This run uses the IHP SG13G2 PDK with a modified .lib file. The gates' delay, capacitance and power values were changed, so the results differ from those of the original IHP SG13G2. The other PDK files (.lef, .gds, wire RC) are unchanged.

**src/rtl/inst_prefetch_buf_if.sv**
```systemverilog
// Fetch-side bundle of inst_prefetch_buf: instruction memory read port, CPU handshake, redirect.
// master = prefetch buffer, slave = memory/CPU environment.
interface inst_prefetch_buf_if #(
    parameter int unsigned AW = 11,
    parameter int unsigned CW = 3
);
    logic          imem_req;
    logic [AW-1:0] imem_addr;
    logic [31:0]   imem_rdata;
    logic          inst_valid;
    logic [31:0]   inst;
    logic [31:0]   inst_pc;
    logic          inst_take;
    logic          redirect;
    logic [31:0]   redirect_pc;
    logic [CW-1:0] q_count;

    modport master (
        output imem_req, imem_addr, inst_valid, inst, inst_pc, q_count,
        input  imem_rdata, inst_take, redirect, redirect_pc
    );

    modport slave (
        input  imem_req, imem_addr, inst_valid, inst, inst_pc, q_count,
        output imem_rdata, inst_take, redirect, redirect_pc
    );
endinterface

```
**src/rtl/inst_prefetch_buf.sv**
```systemverilog
// Instruction prefetch queue: sequential word fetch ahead of the CPU, PC-tagged FIFO, redirect flush.
// Optional PREFETCH_STATS_EN adds flush_drop_cnt and stall_cnt saturating counters.
module inst_prefetch_buf #(
    parameter int unsigned DEPTH    = 4,
    parameter logic [31:0] RESET_PC = 32'h0000_0000,
    parameter int unsigned AW       = 11
) (
    input  logic                clock,
    input  logic                reset,
    inst_prefetch_buf_if.master bus
`ifdef PREFETCH_STATS_EN
    ,
    output logic [15:0]         flush_drop_cnt,
    output logic [15:0]         stall_cnt
`endif
);
    localparam int unsigned PW = $clog2(DEPTH);
    localparam int unsigned CW = PW + 1;
    localparam logic [CW-1:0] DepthC = CW'(DEPTH);

    logic [31:0]   mem_inst [DEPTH];
    logic [31:0]   mem_pc   [DEPTH];
    logic [PW-1:0] rd_ptr_q, wr_ptr_q;
    logic [CW-1:0] count_q;
    logic [31:0]   fetch_pc_q;
    logic [31:0]   inflight_pc_q;
    logic          inflight_q;
    logic          run_q;

    logic [CW-1:0] occ;
    logic          issue, do_wr, do_rd;

    // Occupancy reserves a slot for the in-flight word so a response always has room.
    always_comb begin
        occ   = count_q + CW'(inflight_q);
        issue = run_q && !bus.redirect && (occ < DepthC);
        do_wr = inflight_q && !bus.redirect;
        do_rd = bus.inst_take && (count_q != '0) && !bus.redirect;
    end

    assign bus.imem_req   = issue;
    assign bus.imem_addr  = fetch_pc_q[AW+1:2];
    assign bus.inst_valid = (count_q != '0);
    assign bus.inst       = mem_inst[rd_ptr_q];
    assign bus.inst_pc    = mem_pc[rd_ptr_q];
    assign bus.q_count    = count_q;

    always_ff @(posedge clock or negedge reset) begin
        if (!reset) begin
            fetch_pc_q    <= RESET_PC;
            inflight_pc_q <= '0;
            inflight_q    <= 1'b0;
            run_q         <= 1'b0;
            rd_ptr_q      <= '0;
            wr_ptr_q      <= '0;
            count_q       <= '0;
            for (int unsigned i = 0; i < DEPTH; i++) begin
                mem_inst[i] <= '0;
                mem_pc[i]   <= '0;
            end
        end else begin
            run_q <= 1'b1;
            if (bus.redirect) begin
                // Clearing inflight kills the pending response; it is never written.
                fetch_pc_q <= bus.redirect_pc & ~32'h3;
                inflight_q <= 1'b0;
                rd_ptr_q   <= '0;
                wr_ptr_q   <= '0;
                count_q    <= '0;
            end else begin
                inflight_q <= issue;
                if (issue) begin
                    inflight_pc_q <= fetch_pc_q;
                    fetch_pc_q    <= fetch_pc_q + 32'd4;
                end
                if (do_wr) begin
                    mem_inst[wr_ptr_q] <= bus.imem_rdata;
                    mem_pc[wr_ptr_q]   <= inflight_pc_q;
                    wr_ptr_q           <= wr_ptr_q + 1'b1;
                end
                if (do_rd) begin
                    rd_ptr_q <= rd_ptr_q + 1'b1;
                end
                unique case ({do_wr, do_rd})
                    2'b10:   count_q <= count_q + 1'b1;
                    2'b01:   count_q <= count_q - 1'b1;
                    default: count_q <= count_q;
                endcase
            end
        end
    end

`ifdef PREFETCH_STATS_EN
    logic [16:0] drop_sum;
    assign drop_sum = {1'b0, flush_drop_cnt} + 17'(occ);

    always_ff @(posedge clock or negedge reset) begin
        if (!reset) begin
            flush_drop_cnt <= '0;
            stall_cnt      <= '0;
        end else begin
            if (bus.redirect) begin
                flush_drop_cnt <= drop_sum[16] ? 16'hFFFF : drop_sum[15:0];
            end
            if (!bus.redirect && (count_q == '0) && (stall_cnt != 16'hFFFF)) begin
                stall_cnt <= stall_cnt + 16'd1;
            end
        end
    end
`endif

endmodule

```
**src/flat_wrapper.sv**
```systemverilog
// flat-port wrapper written by rule: the top's interface ports become plain ports
module inst_prefetch_buf_flat 
#(
    parameter int unsigned DEPTH    = 4,
    parameter logic [31:0] RESET_PC = 32'h0000_0000,
    parameter int unsigned AW       = 11
)
  (clock, reset, bus_imem_req, bus_imem_addr, bus_inst_valid, bus_inst, bus_inst_pc, bus_q_count, bus_imem_rdata, bus_inst_take, bus_redirect, bus_redirect_pc);
  inst_prefetch_buf_if #(.AW(AW), .CW(3)) bus_i ();
  input  logic clock;
  input  logic reset;
  output wire logic [$bits(bus_i.imem_req)-1:0] bus_imem_req;
  output wire logic [$bits(bus_i.imem_addr)-1:0] bus_imem_addr;
  output wire logic [$bits(bus_i.inst_valid)-1:0] bus_inst_valid;
  output wire logic [$bits(bus_i.inst)-1:0] bus_inst;
  output wire logic [$bits(bus_i.inst_pc)-1:0] bus_inst_pc;
  output wire logic [$bits(bus_i.q_count)-1:0] bus_q_count;
  input wire logic [$bits(bus_i.imem_rdata)-1:0] bus_imem_rdata;
  input wire logic [$bits(bus_i.inst_take)-1:0] bus_inst_take;
  input wire logic [$bits(bus_i.redirect)-1:0] bus_redirect;
  input wire logic [$bits(bus_i.redirect_pc)-1:0] bus_redirect_pc;
  assign bus_imem_req = bus_i.imem_req;
  assign bus_imem_addr = bus_i.imem_addr;
  assign bus_inst_valid = bus_i.inst_valid;
  assign bus_inst = bus_i.inst;
  assign bus_inst_pc = bus_i.inst_pc;
  assign bus_q_count = bus_i.q_count;
  assign bus_i.imem_rdata = bus_imem_rdata;
  assign bus_i.inst_take = bus_inst_take;
  assign bus_i.redirect = bus_redirect;
  assign bus_i.redirect_pc = bus_redirect_pc;
  inst_prefetch_buf #(.DEPTH(DEPTH), .RESET_PC(RESET_PC), .AW(AW)) u_core (.clock(clock), .reset(reset), .bus(bus_i));
endmodule
```
**config.mk**
```make
export PLATFORM = ihp-sg13g2
export DESIGN_NAME = inst_prefetch_buf_flat
export DESIGN_NICKNAME = d
export VERILOG_FILES = /design/src/rtl/inst_prefetch_buf_if.sv /design/src/rtl/inst_prefetch_buf.sv /design/src/flat_wrapper.sv
export SDC_FILE = /design/constraint.sdc
export NUM_CORES = 1
export LEC_CHECK = 0
export BUFFER_PORTS_ARGS = -buffer_cell sg13g2_buf_1
export CORE_ASPECT_RATIO = 0.75
export CORE_UTILIZATION = 50
export DETAILED_ROUTE_END_ITERATION = 8
export LIB_FILES = /design/modified/sg13g2_stdcell_typ_1p20V_25C.lib
export PLACE_DENSITY = 0.72
export SETUP_SLACK_MARGIN = 0.05
export SLEW_MARGIN = 10
export SYNTH_ARGS = -nofsm -noshare
export SYNTH_HDL_FRONTEND = slang
export SYNTH_SLANG_ARGS = --single-unit
```
**constraint.sdc**
```tcl
create_clock -name clock -period 2.75 [get_ports clock]
set_input_delay 0.275 -clock clock [delete_from_list [all_inputs] [get_ports clock]]
set_output_delay 0.275 -clock clock [all_outputs]
set_load 0.01 [all_outputs]
```
**ihp-sg13g2_excerpts/config.mk**
```make
# From ihp-sg13g2/config.mk (excerpt)
# A value set with ?= is a default, which the design's own settings replace.
export DONT_USE_CELLS += \
sg13g2_lgcp_1 \
sg13g2_sighold \
sg13g2_slgcp_1 \
sg13g2_dfrbp_2
export IO_PLACER_V ?= Metal2
export IO_PLACER_H ?= Metal3
export MIN_ROUTING_LAYER    ?= Metal2
export MAX_ROUTING_LAYER    ?= Metal5
```
**ihp-sg13g2_excerpts/tech.lef**
```lef
# From ihp-sg13g2/lef/sg13g2_tech.lef (excerpt)
LAYER Metal1
  TYPE ROUTING ;
  DIRECTION HORIZONTAL ;
  PITCH 0.42 ;
  WIDTH 0.16 ;
END Metal1
LAYER Metal2
  TYPE ROUTING ;
  DIRECTION VERTICAL ;
  PITCH 0.48 ;
  WIDTH 0.20 ;
END Metal2
LAYER Metal3
  TYPE ROUTING ;
  DIRECTION HORIZONTAL ;
  PITCH 0.42 ;
  WIDTH 0.20 ;
END Metal3
LAYER Metal4
  TYPE ROUTING ;
  DIRECTION VERTICAL ;
  PITCH 0.48 ;
  WIDTH 0.20 ;
END Metal4
LAYER Metal5
  TYPE ROUTING ;
  DIRECTION HORIZONTAL ;
  PITCH 0.42 ;
  WIDTH 0.20 ;
END Metal5
# From ihp-sg13g2/lef/sg13g2_stdcell.lef (excerpt)
SITE CoreSite
  CLASS CORE ;
  SIZE 0.48 BY 3.78 ;
END CoreSite
```
**ihp-sg13g2_excerpts/setRC.tcl**
```tcl
# From ihp-sg13g2/setRC.tcl (excerpt)
# kohm/um and pF/um, for estimates until the routed wires are extracted.
set_layer_rc -layer Metal2 -resistance 2.53519E-03 -capacitance 1.69121E-04
set_layer_rc -layer Metal3 -resistance 1.54329E-03 -capacitance 1.82832E-04
set_layer_rc -layer Metal4 -resistance 6.31424E-04 -capacitance 1.66454E-04
set_layer_rc -layer Metal5 -resistance 6.84051E-04 -capacitance 8.57431E-05
set_wire_rc -signal -resistance 2.07259E-03 -capacitance 1.73072E-04
set_wire_rc -clock -resistance 2.48603E-03 -capacitance 1.44812E-04
```
**ihp-sg13g2_excerpts/modified/cells.lib**
```liberty
/* modified .lib: these are not the original PDK's values */
/* Excerpt of the modified library that the flow read. It holds, for a selection of cell families,
   the type with the most instances after synthesis (run 1). Some cells of the worst setup path
   after layout (run 1) are included. Delay tables are given for some arcs of that path, cut to the
   rows and columns near its slews and loads. Of an arc's conditions, only those that set its delay
   on the path are kept. Further tables are examples, with their first few index points only.
   Everything else is left out. */
/* /design/modified/sg13g2_stdcell_typ_1p20V_25C.lib (modified) */
library (sg13g2_stdcell_typ_1p20V_25C) {
  delay_model : table_lookup;
  capacitive_load_unit (1,pf);
  leakage_power_unit : "1pW";
  time_unit : "1ns";
  voltage_unit : "1V";
  input_threshold_pct_fall : 50;
  input_threshold_pct_rise : 50;
  nom_voltage : 1.2;
  output_threshold_pct_fall : 50;
  output_threshold_pct_rise : 50;
  slew_lower_threshold_pct_fall : 20;
  slew_lower_threshold_pct_rise : 20;
  slew_upper_threshold_pct_fall : 80;
  slew_upper_threshold_pct_rise : 80;
  power_lut_template (POWER_7x7ds1) {
    variable_1 : input_transition_time;
    variable_2 : total_output_net_capacitance;
  }
  lu_table_template (TIMING_DELAY_7x7ds1) {
    variable_1 : input_net_transition;
    variable_2 : total_output_net_capacitance;
  }
  power_lut_template (passive_POWER_7x1ds1) {
    variable_1 : input_transition_time;
  }
  cell (sg13g2_a21oi_1) {
    area : 9.072;
    cell_leakage_power : 195.756;
    pin (Y) {
      direction : "output";
      function : "!((A1*A2)+B1)";
      max_capacitance : 0.3;
      timing () {
        related_pin : "A1";
        timing_sense : negative_unate;
        timing_type : combinational;
        cell_rise (TIMING_DELAY_7x7ds1) {
          index_1 ("0.0186, 0.0966, 0.174");
          index_2 ("0.001, 0.0234, 0.039");
          values ( \
            "0.0609833, 0.232314, 0.349357", \
            "0.0944421, 0.274511, 0.392105", \
            "0.112758, 0.309988, 0.429078" \
          );
        }
      }
    }
    pin (A1) {
      direction : "input";
      capacitance : 0.00247141;
    }
    pin (A2) {
      direction : "input";
      capacitance : 0.00250058;
    }
    pin (B1) {
      direction : "input";
      capacitance : 0.0023602;
    }
  }
  cell (sg13g2_and4_1) {
    area : 14.5152;
    cell_leakage_power : 338.757;
    pin (X) {
      direction : "output";
      function : "(A*B*C*D)";
      max_capacitance : 0.3;
      timing () {
        related_pin : "A";
        timing_sense : positive_unate;
        timing_type : combinational;
        cell_rise (TIMING_DELAY_7x7ds1) {
          index_1 ("0.0186, 0.0966, 0.174");
          index_2 ("0.001, 0.0234");
          values ( \
            "0.13654, 0.23598", \
            "0.172632, 0.272896", \
            "0.20211, 0.303474" \
          );
        }
      }
    }
    pin (A) {
      direction : "input";
      capacitance : 0.00170623;
    }
    pin (B) {
      direction : "input";
      capacitance : 0.00179697;
    }
    pin (C) {
      direction : "input";
      capacitance : 0.00179366;
    }
    pin (D) {
      direction : "input";
      capacitance : 0.00179939;
    }
  }
  cell (sg13g2_buf_1) {
    area : 7.2576;
    cell_leakage_power : 148.928;
    pin (X) {
      direction : "output";
      function : "A";
      max_capacitance : 0.3;
      internal_power () {
        related_pin : "A";
        rise_power (POWER_7x7ds1) {
          index_1 ("0.0186, 0.0966");
          index_2 ("0.001, 0.0234");
          values ( \
            "0.00457154, 0.00489954", \
            "0.00435444, 0.00462329" \
          );
        }
      }
    }
    pin (A) {
      direction : "input";
      capacitance : 0.0024671;
    }
  }
  cell (sg13g2_buf_2) {
    area : 9.072;
    pin (X) {
      direction : "output";
      function : "A";
      max_capacitance : 0.6;
      timing () {
        related_pin : "A";
        timing_sense : positive_unate;
        timing_type : combinational;
        cell_rise (TIMING_DELAY_7x7ds1) {
          index_1 ("0.3294, 0.6408, 1.263");
          index_2 ("0.0468, 0.078");
          values ( \
            "0.238906, 0.2837", \
            "0.299259, 0.343583", \
            "0.3832, 0.42839" \
          );
        }
      }
    }
    pin (A) {
      direction : "input";
      capacitance : 0.00285499;
    }
  }
  cell (sg13g2_dfrbpq_1) {
    area : 48.9888;
    cell_leakage_power : 536.042;
    pin (Q) {
      direction : "output";
      function : "IQ";
      max_capacitance : 0.3;
      timing () {
        related_pin : "CLK";
        timing_sense : non_unate;
        timing_type : rising_edge;
        cell_rise (TIMING_DELAY_7x7ds1) {
          index_1 ("0.0186, 0.0966, 0.174");
          index_2 ("0.001, 0.0234, 0.039");
          values ( \
            "0.236031, 0.33455, 0.399957", \
            "0.292763, 0.39215, 0.457732", \
            "0.331524, 0.430727, 0.496293" \
          );
        }
      }
    }
    pin (CLK) {
      direction : "input";
      capacitance : 0.0026035;
      internal_power () {
        rise_power (passive_POWER_7x1ds1) {
          index_1 ("0.0186, 0.0966, 0.174");
          values ( \
            "0.00618621, 0.00596988, 0.00598466" \
          );
        }
      }
    }
    pin (D) {
      direction : "input";
      capacitance : 0.00133444;
    }
    pin (RESET_B) {
      direction : "input";
      capacitance : 0.00478146;
    }
    ff (IQ,IQN) {
      clear : "RESET_B'";
      clocked_on : "CLK";
      next_state : "D";
    }
  }
  cell (sg13g2_inv_1) {
    area : 5.4432;
    cell_leakage_power : 112.146;
    pin (Y) {
      direction : "output";
      function : "!(A)";
      max_capacitance : 0.3;
      timing () {
        related_pin : "A";
        timing_sense : negative_unate;
        timing_type : combinational;
        cell_fall (TIMING_DELAY_7x7ds1) {
          index_1 ("0.0186, 0.0966");
          index_2 ("0.001, 0.0234");
          values ( \
            "0.0252524, 0.0916282", \
            "0.0503989, 0.14967" \
          );
        }
      }
    }
    pin (A) {
      direction : "input";
      capacitance : 0.00206456;
    }
  }
  cell (sg13g2_mux2_1) {
    area : 18.144;
    cell_leakage_power : 320.241;
    pin (X) {
      direction : "output";
      function : "(!S*A0)+(S*A1)";
      max_capacitance : 0.3;
      timing () {
        related_pin : "S";
        timing_sense : negative_unate;
        timing_type : combinational;
        when : "(A0 * !A1)";
        cell_fall (TIMING_DELAY_7x7ds1) {
          index_1 ("0.0966, 0.174");
          index_2 ("0.001, 0.0234, 0.039");
          values ( \
            "0.316465, 0.437914, 0.504613", \
            "0.355609, 0.476842, 0.543814" \
          );
        }
      }
      internal_power () {
        related_pin : "S";
        rise_power (POWER_7x7ds1) {
          index_1 ("0.0186, 0.0966, 0.174");
          index_2 ("0.001, 0.0234");
          values ( \
            "0.00544606, 0.00567442", \
            "0.00539126, 0.00560804", \
            "0.00537254, 0.00554684" \
          );
        }
      }
    }
    pin (A0) {
      direction : "input";
      capacitance : 0.002002;
    }
    pin (A1) {
      direction : "input";
      capacitance : 0.00207692;
    }
    pin (S) {
      direction : "input";
      capacitance : 0.00363622;
    }
  }
  cell (sg13g2_nand2_1) {
    area : 7.2576;
    cell_leakage_power : 111.306;
    pin (Y) {
      direction : "output";
      function : "!(A*B)";
      max_capacitance : 0.3;
      timing () {
        related_pin : "B";
        timing_sense : negative_unate;
        timing_type : combinational;
        cell_fall (TIMING_DELAY_7x7ds1) {
          index_1 ("0.0186, 0.0966, 0.174, 0.3294");
          index_2 ("0.001, 0.0234");
          values ( \
            "0.0585517, 0.214052", \
            "0.0996896, 0.27565", \
            "0.123532, 0.32792", \
            "0.154196, 0.413469" \
          );
        }
      }
    }
    pin (A) {
      direction : "input";
      capacitance : 0.00300137;
    }
    pin (B) {
      direction : "input";
      capacitance : 0.00309724;
    }
  }
  cell (sg13g2_nor2_1) {
    area : 7.2576;
    cell_leakage_power : 93.7036;
    pin (Y) {
      direction : "output";
      function : "!(A+B)";
      max_capacitance : 0.3;
      timing () {
        related_pin : "B";
        timing_sense : negative_unate;
        timing_type : combinational;
        cell_rise (TIMING_DELAY_7x7ds1) {
          index_1 ("0.0186, 0.0966");
          index_2 ("0.001, 0.0234, 0.039, 0.0648, 0.108");
          values ( \
            "0.0396969, 0.18803, 0.288934, 0.454925, 0.732971", \
            "0.0653165, 0.227571, 0.328587, 0.495217, 0.773731" \
          );
        }
      }
    }
    pin (A) {
      direction : "input";
      capacitance : 0.00252376;
    }
    pin (B) {
      direction : "input";
      capacitance : 0.00242282;
    }
  }
  cell (sg13g2_o21ai_1) {
    area : 9.072;
    cell_leakage_power : 141.837;
    pin (Y) {
      direction : "output";
      function : "!((A1+A2)*B1)";
      max_capacitance : 0.3;
      timing () {
        related_pin : "A1";
        timing_sense : negative_unate;
        timing_type : combinational;
        cell_rise (TIMING_DELAY_7x7ds1) {
          index_1 ("0.0186, 0.0966");
          index_2 ("0.001, 0.0234, 0.039");
          values ( \
            "0.0862255, 0.288479, 0.426969", \
            "0.122999, 0.330281, 0.469137" \
          );
        }
      }
    }
    pin (A1) {
      direction : "input";
      capacitance : 0.00262981;
    }
    pin (A2) {
      direction : "input";
      capacitance : 0.00260567;
    }
    pin (B1) {
      direction : "input";
      capacitance : 0.00250351;
    }
  }
  cell (sg13g2_or3_1) {
    area : 12.7008;
    cell_leakage_power : 204.831;
    pin (X) {
      direction : "output";
      function : "(A+B+C)";
      max_capacitance : 0.3;
      timing () {
        related_pin : "A";
        timing_sense : positive_unate;
        timing_type : combinational;
        cell_rise (TIMING_DELAY_7x7ds1) {
          index_1 ("0.0186, 0.0966");
          index_2 ("0.001, 0.0234, 0.039");
          values ( \
            "0.0723032, 0.148061, 0.197016", \
            "0.118095, 0.194294, 0.243205" \
          );
        }
      }
    }
    pin (A) {
      direction : "input";
      capacitance : 0.00197161;
    }
    pin (B) {
      direction : "input";
      capacitance : 0.001921;
    }
    pin (C) {
      direction : "input";
      capacitance : 0.00182634;
    }
  }
  cell (sg13g2_tiehi) {
    area : 7.2576;
    cell_leakage_power : 67.9373;
    pin (L_HI) {
      direction : "output";
      function : "1";
    }
  }
  cell (sg13g2_xnor2_1) {
    area : 14.5152;
    cell_leakage_power : 202.558;
    pin (Y) {
      direction : "output";
      function : "!(A^B)";
      max_capacitance : 0.3;
      timing () {
        related_pin : "A";
        timing_sense : non_unate;
        timing_type : combinational;
        cell_rise (TIMING_DELAY_7x7ds1) {
          index_1 ("0.0186, 0.0966");
          index_2 ("0.001, 0.0234, 0.039");
          values ( \
            "0.056028, 0.192007, 0.284637", \
            "0.0843959, 0.22514, 0.318145" \
          );
        }
      }
    }
    pin (A) {
      direction : "input";
      capacitance : 0.00444121;
    }
    pin (B) {
      direction : "input";
      capacitance : 0.00401976;
    }
  }
}
```
# results with the modified .lib
Word level (Yosys, flattened, before mapping)
Cells that the tools add are included.

word-level totals
  input bits = 68
  register bits after elaboration = 329
  word-level logic and storage cells = 63

operators by class
  equality and inequality tests = 2
  mux-type cells = 19
  reduce and logical (&&, ||, !) cells = 14
  $lt $le $gt $ge = 4
  $add $sub $neg = 6
  bitwise operators = 3

operator list
  kind                     number
  $bwmux W128              2
  $mux W32                 7
  $bmux W32 S2             2
  $demux W32 S2            1
  $add A32 B3 Y32 const B  1
  $mux W2                  4
  $ge A3 B3 Y1 const B     2
  $logic_and A1 B1 Y1      6
  $not A2 Y3               2
  $pmux W3 S2              1
  $reduce_bool A2 Y1       3
  $reduce_bool A3 Y1       2
  $add A2 B1 Y2 const B    2
  $reduce_and A2 Y1        2
  $add A3 B1 Y3            1
  $add A3 B1 Y3 const B    1
  $lt A3 B1 Y1 const B     1
  $lt A3 B3 Y1 const B     1
  $mux W3                  1
  $sub A3 B1 Y3 const B    1
  $eq A2 B1 Y1 const B     1
  $eq A2 B2 Y1 const B     1
  $logic_not A1 Y1         1
  $mux W1                  1
  $not A1 Y1               1

Longest topological paths before layout
Gate-level depths: netlist (run 1).

  depth in word-level cells = 6
  depth in mapped cells = 9
  mapped depth without buffers = 5

Worst setup path after synthesis (run 1)
Ideal clock, no wire load.

  path type = reg2reg
  start = register u_core.count_q[0], in the netlist u_core.bus.q_count[0]
  end = register u_core.fetch_pc_q[22]
  slack = 1003 ps
  arrival time = 1552 ps
  cell stages (with the launch flop) = 10
  clock period less this slack = 1747 ps
  buffers on the path = 4
  setup time = 195 ps
  cells stage by stage = dfrbpq_1 > buf_8 > and3_1 > buf_1 > mux2_1 > buf_1 > buf_1 > nor4_1 > xnor2_1 > o21ai_1

between the ends
  cells in the longest elaborated chain, start to end = 4

ends and longest elaborated chain
  what                          RTL line                 text
  from (decl)                   inst_prefetch_buf.sv:24  logic [CW-1:0] count_q;
  from (signal assigned)        inst_prefetch_buf.sv:85  2'b10: count_q <= count_q + 1'b1;
  from (signal assigned)        inst_prefetch_buf.sv:86  2'b01: count_q <= count_q - 1'b1;
  from (signal assigned)        inst_prefetch_buf.sv:87  default: count_q <= count_q;
  $add A3 B1 Y3                 inst_prefetch_buf.sv:35  occ = count_q + CW'(inflight_q);
  $lt A3 B3 Y1                  inst_prefetch_buf.sv:36  issue = run_q && !bus.redirect && (occ < DepthC);
  $logic_and A1 B1 Y1           inst_prefetch_buf.sv:36
  $reduce_bool A2 Y1 (no line)  -
  to (signal assigned)          inst_prefetch_buf.sv:65  fetch_pc_q <= bus.redirect_pc & ~32'h3;
  to (signal assigned)          inst_prefetch_buf.sv:74  fetch_pc_q <= fetch_pc_q + 32'd4;
  to (decl)                     inst_prefetch_buf.sv:25  logic [31:0] fetch_pc_q;

No other way between the ends.
A chain may end at the register's enable or synchronous reset.

Worst setup path in the final report (run 1)
  start = register u_core.inflight_q
  end = register u_core.mem_inst[65] (netlist bit)

between the ends
  cells in the longest elaborated chain, start to end = 2

ends and longest elaborated chain
  what                             RTL line                 text
  from (decl)                      inst_prefetch_buf.sv:27  logic inflight_q;
  from (signal assigned)           inst_prefetch_buf.sv:71  inflight_q <= issue;
  $logic_and A1 B1 Y1              inst_prefetch_buf.sv:37  do_wr = inflight_q && !bus.redirect;
  $reduce_and A2 Y1 (no line)      -
  to (signal, indexed assignment)  inst_prefetch_buf.sv:77  mem_inst[wr_ptr_q] <= bus.imem_rdata;
  to (decl)                        inst_prefetch_buf.sv:21  logic [31:0] mem_inst [DEPTH];

No other way between the ends.

The excerpt's cells in the synthesized netlist (run 1)
instances and area
  library cell                   number  total area (um2)
  dfrbpq_1                       317     15529.4
  mux2_1                         282     5116.6
  buf_1                          73      529.8
  nand2_1                        42      304.8
  o21ai_1                        29      263.1
  xnor2_1                        19      275.8
  nor2_1                         12      87.1
  and4_1                         8       116.1
  buf_2                          5       45.4
  inv_1                          5       27.2
  or3_1                          2       25.4
  a21oi_1                        2       18.1
  tiehi                          1       7.3
  types not in the excerpt (17)  144     3329.4
  total                          941     25675.6

Cell delays on the worst setup path of the routed design (run 1)
Loads are pin plus wire capacitance. Wire resistance can move a delay away from a plain table lookup.

start of the path
  path type = reg2reg
  launch clock arrival = 0.3299 ns

arcs
  library cell  arc       edges         input wire delay (ns)  input transition (ns)  output load (pF)  cell delay (ns)
  dfrbpq_1      CLK to Q  rise to rise  0.0000                 0.0257                 0.0258            0.3497
  buf_1         A to X    rise to rise  0.0003                 0.1670                 0.0177            0.1577
  inv_1         A to Y    rise to fall  0.0003                 0.0850                 0.0059            0.0672
  nor2_1        B to Y    fall to rise  0.0000                 0.0452                 0.0110            0.1169
  nand2_1       B to Y    rise to fall  0.0000                 0.1240                 0.0029            0.1239
  nor2_1        B to Y    fall to rise  0.0000                 0.0882                 0.0607            0.4637
  buf_2         A to X    rise to rise  0.0005                 0.5648                 0.0471            0.2843
  buf_1         A to X    rise to rise  0.0013                 0.1140                 0.0392            0.2057
  mux2_1        S to X    rise to fall  0.0003                 0.1718                 0.0074            0.3889

end of the path
  arrival time = 2.4907 ns
  data required time = 2.8783 ns
  slack = 0.3876 ns

# results with the modified .lib
==> impl_metrics.toml, run 1 <==
[sta]
max_freq_ghz = 0.423
period_share_pct = 85.9
tns_ns = 0
maxSlewViolCount = 0
grt_setup_unrepaired = "no"
fin_ws_ns = 0.388
fanout_violations = 0
finalHoldViolCount = 0
fin_skew_ns = 0.0124
max_slew_margin_pct = 77.5
period_needed_ns = 2.36
setup_violations = 0
worst_pin_slew_ns = 0.565

[synth]
synth_area_leaders = "dfrbpq_1, mux2_1, mux4_1"
synth-seq-area-share_pct = 60.5
avgSynthCellArea_sq_um = 27.3
synthCells = 941
synth_top_area_share_pct = 60.5
yosysTopAreaCell = "dfrbpq_1"
yosys.cell_types.count = 30
synth_area_sq_um = 25700
ys.flop_type = "dfrbpq_1"
post-synth-top-count-cell = "dfrbpq_1"
ys_top_cells_by_count = "dfrbpq_1, mux2_1, buf_1"
ys_seq_elements = 317
ys_warn_count = 1

[power]
switching_share_pct = 25.8
internal_power_mw = 6.78
ir_drop_uv = 4800
power_density_nw_per_um2 = 314
switching_power_mw = 2.36
power_frac_comb_pct = 16.6
pwr-share-clk_pct = 34.7
leakagePower_nw = 1820
p_seq_share_pct = 48.7

[setup_path]
path_max_fanout = 8
critPathArrivalTime_ns = 2.49
crit_buf_inv = 4
cp-end-kind = "register"
cp_slowest_cell = "nor2_1"
crit_type = "register to register"
cp_cell_sequence = "buf_1, inv_1, nor2_1, nand2_1, nor2_1, buf_2, buf_1, mux2_1"
crit_family = "buffers and inverters"
crit_path_max_incr_delay_ns = 0.46
crit_path_start_kind = "register"
worstPathRequired_ns = 2.88

[layout]
fin_cells = 1196
drive_gt1_share_pct = 5.69
syn2layout_area_growth_pct = 13.6
fillCellCount = 2359
diodes = 0
fin_util_pct = 57.9
final_nets = 1265
fin_area_sq_um = 29200

[clocking]
cts_root_buf = "buf_8"
numCtsBuffers = 49
cts_tree = "built"
cts_setup_buffers = 0
cts.sinks = 317
clockBufferDepth = 3
cts_resized = 0
htree_levels = 3
clk_latency_ns = 0.33
postCtsHoldBufs = 0
path_clk_slew_ns = 0.03

[global_route]
grtUsageTotal_pct = 8.37
grt_max_degree = 9
grt_first_pass_wirelength_mm = 67.7
gr-total-overflow = 0
grt_pass1_vias = 9106
antenna_found_initial = 0

[hold_path]
hold_class = "primary input to register"

[placed_design]
place_inst = 1146
dp_hpwl_mm = 33.4
gp_congestion = 0.518
pre_cts_ws_ns = 0.385
io_buffers = 143
place_area_sq_um = 27100

[status]
run_status = "complete, no violations"

[routing]
wl_per_cell_microns = 37.2
routed_via_density = 6.81
finalWirelength_mm = 44.5
first_iter_violations = 381
drt-metal2-wl_mm = 22.5
highest_layer = "Metal5"
drt_pre_antenna_iters = 4
postRouteAntennaNets = 0
wl_metal3_mm = 21.9
vias = 8150
drc = 0
wl_metal4_microns = 171

[floorplan]
tapCellCount = 0
die_area_sq_um = 68600
fp-row-count = 51
die_x_microns = 297
io_pins = 148
start_util_pct = 51.0
core_area_sq_um = 50300
die_y_microns = 231

[flow_run]
maxCapViolations = 0
worst register-to-register path, stage delays in order, from the launching register on:
cell	delay (ns)
dfrbpq_1	0.35
buf_1	0.16
inv_1	0.07
nor2_1	0.12
nand2_1	0.12
nor2_1	0.46
buf_2	0.28
buf_1	0.21
mux2_1	0.39
cell usage in the layout, fill, tap and decap left out:
cell type  synthesis  final
dfrbpq_1         317    317
or3_1              2      2
nor2b_1            6      6
nand4_1           12     12
tielo              1      2
nand2b_1           2      2
mux2_1           282    282
or2_1              1      1
nor4_1             9      9
buf_8              5     10
o21ai_1           29     29
buf_1             73    271
xnor2_1           19     19
buf_16             0     40
and4_1             8      8
a21o_1             1      1
buf_2              5     14
nand2_1           42     42
nor2_1            12     12
inv_1              5      5
nor3_1             7      7
xor2_1            16     16
tiehi              1      1
inv_4              0      1
mux4_1            62     62
and2_1             4      4
buf_4              1      2
and3_1             3      3
nand3b_1           1      1
nand3_1           12     12
a21oi_1            2      2
and3_2             1      1
power by group through the flow:
stage               clock network, mW  registers, mW  logic [mW]
finish                           3.18           4.45        1.52
global route                     3.37           4.52        1.68
floorplan                           0           4.33        1.00
CTS                              3.20           4.46        1.56
global placement                    0           4.46        1.52
detailed placement                  0           4.48        1.55
flip-flops by register name (all words and copies together) (netlist names):
signal and flops:
u_core.bus.q_count 3, u_core.run_q 1, u_core.inflight_q 1, u_core.rd_ptr_q 2
u_core.wr_ptr_q 2, u_core.fetch_pc_q 30, u_core.mem_inst 128, u_core.mem_pc 120
u_core.inflight_pc_q 30
metal layers:
metal,GRT usage [%],vias up
Metal2,19.1,3851
Metal5,0,-
Metal3,14.8,49
Metal4,0,2
Metal1,-,4248
logic make-up after synthesis:
kind of cell / synth area share, %
flops: 60.5
xor+xnor: 1.98
other cells: 0.0565
compound gates: 1.14
buf+inv: 2.86
simple gates: 4.35
mux: 29.1
path summary, 6_finish.rpt:
path                                     startpoint                       to  slack [ns]  cells past startpoint
worst max register to register    u_core.inflight_q      u_core.mem_inst[65]        0.39                      8
worst max-delay path              u_core.inflight_q      u_core.mem_inst[65]        0.39                      8
min in group asynchronous                     reset  u_core.inflight_pc_q[6]        0.57                      2
worst min register to register   u_core.wr_ptr_q[1]       u_core.wr_ptr_q[1]        0.50                      2
max in group asynchronous                     reset        u_core.mem_pc[62]        1.50                      4
worst min-delay path            bus_redirect_pc[15]    u_core.fetch_pc_q[15]        0.17                      3
layout make-up:
class                           instances  area [sq um]  area share (%)
Clock buffer                           49          2030            6.95
Inverter                                5          27.2          0.0933
Clock inverter                          1          10.9          0.0373
Multi-Input combinational cell        533          9400            32.2
Sequential cell                       317         15500            53.3
Tie cell                                3          21.8          0.0747
Timing Repair Buffer                  288          2150            7.36
per-stage QoR:
stage | total power [mW] | hold WS [ns]
after CTS | 9.22 | 0.147
after detailed placement | 6.03 | 0.487
after floorplan | 5.33 | 0.419
after global routing | 9.57 | 0.139
final | 9.15 | 0.167
after global placement | 5.98 | 0.481
No activity file was read; power rests on OpenSTA's default activity.
==> run 2: changes to the inputs <==
--- a/config.mk
+++ b/config.mk
@@ -7,10 +7,9 @@
 export LEC_CHECK = 0
 export BUFFER_PORTS_ARGS = -buffer_cell sg13g2_buf_1
 export CORE_ASPECT_RATIO = 0.75
-export CORE_UTILIZATION = 50
+export CORE_UTILIZATION = 30
 export DETAILED_ROUTE_END_ITERATION = 8
 export LIB_FILES = /design/modified/sg13g2_stdcell_typ_1p20V_25C.lib
-export PLACE_DENSITY = 0.72
 export SETUP_SLACK_MARGIN = 0.05
 export SLEW_MARGIN = 10
 export SYNTH_ARGS = -nofsm -noshare
==> constraint.sdc (replaced) <==
create_clock -name clock -period 2.51 [get_ports clock]
set_input_delay 0.251 -clock clock [delete_from_list [all_inputs] [get_ports clock]]
set_output_delay 0.251 -clock clock [all_outputs]
set_load 0.01 [all_outputs]
# results with the modified .lib
==> impl_metrics.toml, run 2 (synthesis results as in run 1) <==
[status]
run_status = "complete, no violations"

[setup_path]
cp_cell_sequence = "buf_2, buf_1, mux4_1, buf_1"
worstPathRequired_ns = 2.26
path_max_fanout = 8
reg2reg_slack_ns = 0.46
cp-end-kind = "primary output"
cpMostUsedCell = "buf_1"
crit_path_max_incr_delay_ns = 0.57
crit_type = "register to primary output"
crit_path_start_kind = "register"
critPathArrivalTime_ns = 2.04
cp_slowest_cell = "mux4_1"

[placed_design]
place_area_sq_um = 27200
dp_hpwl_mm = 36.2
place_inst = 1147
io_buffers = 143
gp_congestion = 0.465

[layout]
largest_register = "u_core.mem_inst"
drive_gt1_share_pct = 6.35
layout_common_cells = "dfrbpq_1, mux2_1, buf_1, mux4_1, buf_16"
fin_area_sq_um = 29500
fin_util_pct = 35.0
syn2layout_area_growth_pct = 14.8
final_nets = 1266
layout.cells.most_common = "dfrbpq_1"
largest_register_ffs = 128
reg.largest.list = "u_core.mem_inst (128), u_core.mem_pc (120)"
diodes = 0
fin_cells = 1197

[floorplan]
die_area_sq_um = 108000
fp-row-count = 66
start_util_pct = 30.5
io_pins = 148
core_area_sq_um = 84200
die_y_microns = 288
die_x_microns = 373
tapCellCount = 0

[routing]
first_iter_violations = 332
routed_via_density = 6.87
drt_pre_antenna_iters = 4
postRouteAntennaNets = 0
vias = 8222
wl_per_cell_microns = 39.9
finalWirelength_mm = 47.8
drc = 0

[clocking]
postCtsHoldBufs = 0
clockBufferDepth = 3
clk_latency_ns = 0.29
htree_levels = 3
path_clk_slew_ns = 0.03
cts_resized = 0
cts_setup_buffers = 0
numCtsBuffers = 49
cts_root_buf = "buf_16"
cts_tree = "built"
cts.sinks = 317

[power]
ir_drop_uv = 4920
power_density_nw_per_um2 = 352
leakagePower_nw = 4260

[global_route]
gr-total-overflow = 0
grt_max_degree = 9
grt_first_pass_wirelength_mm = 72.3
antenna_found_initial = 0
grt_pass1_vias = 9320
grtUsageTotal_pct = 5.79

[hold_path]
hold_class = "primary input to register"

[sta]
fin_hold_ws_ns = 0.183
worst_pin_slew_ns = 0.468
fanout_violations = 0
max_freq_ghz = 0.436
finalHoldViolCount = 0
tns_ns = 0
period_needed_ns = 2.29
max_slew_margin_pct = 81.3
maxSlewViolCount = 0
grt_setup_unrepaired = "no"
fin_skew_ns = 0.00556
period_share_pct = 91.3
setup_violations = 0

[flow_run]
maxCapViolations = 0
[run 2: cell type report]
class	count	area [sq um]
clock buffer	49	2220
clock inverter	1	10.9
fill	5076	54700
inverter	5	27.2
multi-input combinational	533	9400
sequential	317	15500
tie	3	21.8
timing repair buffer	289	2270
[run 2: final timing paths]
kind	endpoint	start	depth (start not counted)
worst max-delay path	bus_inst[8]	u_core.rd_ptr_q[0]	4
worst min-delay path	u_core.fetch_pc_q[21]	bus_redirect_pc[21]	3
worst max register to register	u_core.fetch_pc_q[29]	u_core.inflight_q	6
worst min register to register	u_core.bus.q_count[1]	u_core.bus.q_count[1]	2
max in group asynchronous	u_core.mem_pc[127]	reset	4
min in group asynchronous	u_core.mem_inst[64]	reset	2
[run 2: metal layers]
metal	global-route usage (%)	wire [microns]	up-vias
Metal3	9.77	21800	37
Metal2	13.7	25800	3932
Metal5	0	0	-
Metal4	0.0116	252	0
Metal1	-	-	4253
[run 2: critical path, delay by kind of cell, from the launching register on]
family	cells	cell delay (ns)
buffers and inverters	3	0.71
muxes	1	0.57
DFF	1	0.47
[run 2: report_power, final]
part,switching [mW],internal [mW]
combinational,0.831,0.870
sequential,0.352,4.53
clock,1.51,2.27
[run 2: stage by stage]
stage | setup slack, ns | power, mW
final | 0.218 | 10.4
after global routing | 0.0583 | 10.9
after CTS | 0.145 | 10.5
after detailed placement | 0.489 | 6.68
after global placement | 0.514 | 6.63
after floorplan | 0.763 | 5.84
==> run 3: changes to the inputs <==
--- a/config.mk
+++ b/config.mk
@@ -8,7 +8,9 @@
 export BUFFER_PORTS_ARGS = -buffer_cell sg13g2_buf_1
 export CORE_ASPECT_RATIO = 0.75
 export CORE_UTILIZATION = 30
+export CTS_CLUSTER_DIAMETER = 100
 export DETAILED_ROUTE_END_ITERATION = 8
+export GPL_TIMING_DRIVEN = 0
 export LIB_FILES = /design/modified/sg13g2_stdcell_typ_1p20V_25C.lib
 export SETUP_SLACK_MARGIN = 0.05
 export SLEW_MARGIN = 10
# results with the modified .lib
==> impl_metrics.toml, run 3 (synthesis results as in run 1) <==
[routing]
first_iter_violations = 366
drc = 0
drt_pre_antenna_iters = 4
postRouteAntennaNets = 0
finalWirelength_mm = 54.4
wl_per_cell_microns = 43.7
routed_via_density = 6.86
vias = 8543

[status]
run_status = "complete, no violations"

[hold_path]
hold_depth = 3
hold_start = "bus_redirect_pc[21]"
hold_class = "primary input to register"
min_to = "u_core.fetch_pc_q[21]"

[power]
leakagePower_nw = 4240
power_mw = 10.4
power_density_nw_per_um2 = 350
ir_drop_uv = 5360

[clocking]
clk_latency_ns = 0.29
htree_levels = 3
numCtsBuffers = 49
path_clk_slew_ns = 0.02
cts.sinks = 317
clockBufferDepth = 3
cts_root_buf = "buf_16"
cts_tree = "built"
postCtsHoldBufs = 0

[global_route]
antenna_found_initial = 0
grtUsageTotal_pct = 6.48
grt_pass1_vias = 9608
grt_first_pass_wirelength_mm = 79.2
grt_max_degree = 9
gr-total-overflow = 0

[floorplan]
io_pins = 148
fp-row-count = 66
tapCellCount = 0
core_area_sq_um = 84200
start_util_pct = 30.5
die_x_microns = 373
die_y_microns = 288
die_area_sq_um = 108000

[setup_path]
cp-end-kind = "primary output"
worstPathRequired_ns = 2.26
cp_slowest_cell = "mux4_1"
cp_cell_sequence = "buf_1, buf_2, buf_1, buf_4, mux4_1, buf_1"
crit_type = "register to primary output"
crit_family = "buffers and inverters"
critPathArrivalTime_ns = 2.05
rr_endpoint = "u_core.fetch_pc_q[22]"
worstSetupStartpoint = "u_core.rd_ptr_q[0]"
rr_startpoint = "u_core.inflight_q"
crit_path_max_incr_delay_ns = 0.50
cpMostUsedCell = "buf_1"
crit_path_start_kind = "register"
crit_buf_inv = 5
path_max_fanout = 8
reg2reg_slack_ns = 0.23
reg2reg_depth = 11

[sta]
period_needed_ns = 2.30
grt_setup_unrepaired = "no"
max_freq_ghz = 0.435
setup_violations = 0
fanout_violations = 0
max_slew_margin_pct = 85.1
worst_pin_slew_ns = 0.375
fin_skew_ns = 0.00899
period_share_pct = 91.6
finalHoldViolCount = 0
maxSlewViolCount = 0

[layout]
layout.cells.most_common = "dfrbpq_1"
reg.largest.list = "u_core.mem_inst (128), u_core.mem_pc (120)"
syn2layout_area_growth_pct = 16.1
drive_gt1_share_pct = 6.50
diodes = 0
largest_register_ffs = 128
fin_area_sq_um = 29800
final_nets = 1314
largest_register = "u_core.mem_inst"
layout_common_cells = "dfrbpq_1, buf_1, mux2_1, mux4_1, buf_16"

[placed_design]
io_buffers = 143
dp_hpwl_mm = 42.1
place_area_sq_um = 27500
gp_congestion = 0.465

[flow_run]
maxCapViolations = 0
-- run 3: changes by cell type in the layout (fill, tap and decap cells not counted), sizes merged --
cell	delta
inv	-1
buf	+50
-- run 3: how the worst max path moves through the flow --
stage,to,depth (start not counted)
2_1_floorplan,u_core.fetch_pc_q[22],9
3_3_place_gp,u_core.fetch_pc_q[21],1
3_5_place_dp,u_core.mem_inst[105],8
4_1_cts,bus_inst_pc[28],6
5_1_grt,u_core.mem_pc[6],9
6_report,bus_inst[5],6
-- run 3: worst min-delay path, cell delays in order --
cell and delay [ns]:
buf_1 0.05, nand2_1 0.06, o21ai_1 0.05
-- run 3: cell type report --
type	count	area [sq um]
Sequential cell	317	15500
Clock buffer	51	2250
Tie cell	3	21.8
Fill cell	5083	54400
Multi-Input combinational cell	533	9400
Buffer	84	709
Timing Repair Buffer	253	1880
Inverter	5	29.0
-- run 3: where the power goes --
group | internal [mW] | switching (mW) | total [mW]
Clock | 2.29 | 1.51 | 3.80
Combinational | 0.876 | 0.900 | 1.78
Sequential | 4.53 | 0.339 | 4.87
Total | 7.69 | 2.75 | 10.4
-- run 3: routing by layer --
metal,GRT usage (%),up-vias,routed length [microns]
Metal5,0,-,0
Metal4,0.00772,0,442
Metal3,10.3,75,23500
Metal2,16.1,4099,30500
Metal1,-,4369,-
-- run 3: repair_timing --
item                       CTS  global route
setup endpoints to repair   45           140
pin swaps                    1             0
gates resized for setup      9            12
setup buffers                1             0
-- run 3: per-stage QoR --
| step | hold slack [ns] | utilization (%) | cells | setup TNS (ns) | setup WS (ns) |
|---|---|---|---|---|---|
| after detailed placement | 0.481 | 32.7 | 1194 | 0 | 0.0152 |
| final | 0.188 | 35.4 | 1246 | 0 | 0.211 |
| after global placement | 0.479 | 31.7 | 1085 | -1898.77 | -6.10 |
| after floorplan | 0.395 | - | 942 | 0 | 0.763 |
| after CTS | 0.145 | 35.4 | 1246 | 0 | 0.0208 |
| after global routing | 0.159 | 35.4 | 1246 | 0 | 0.0609 |
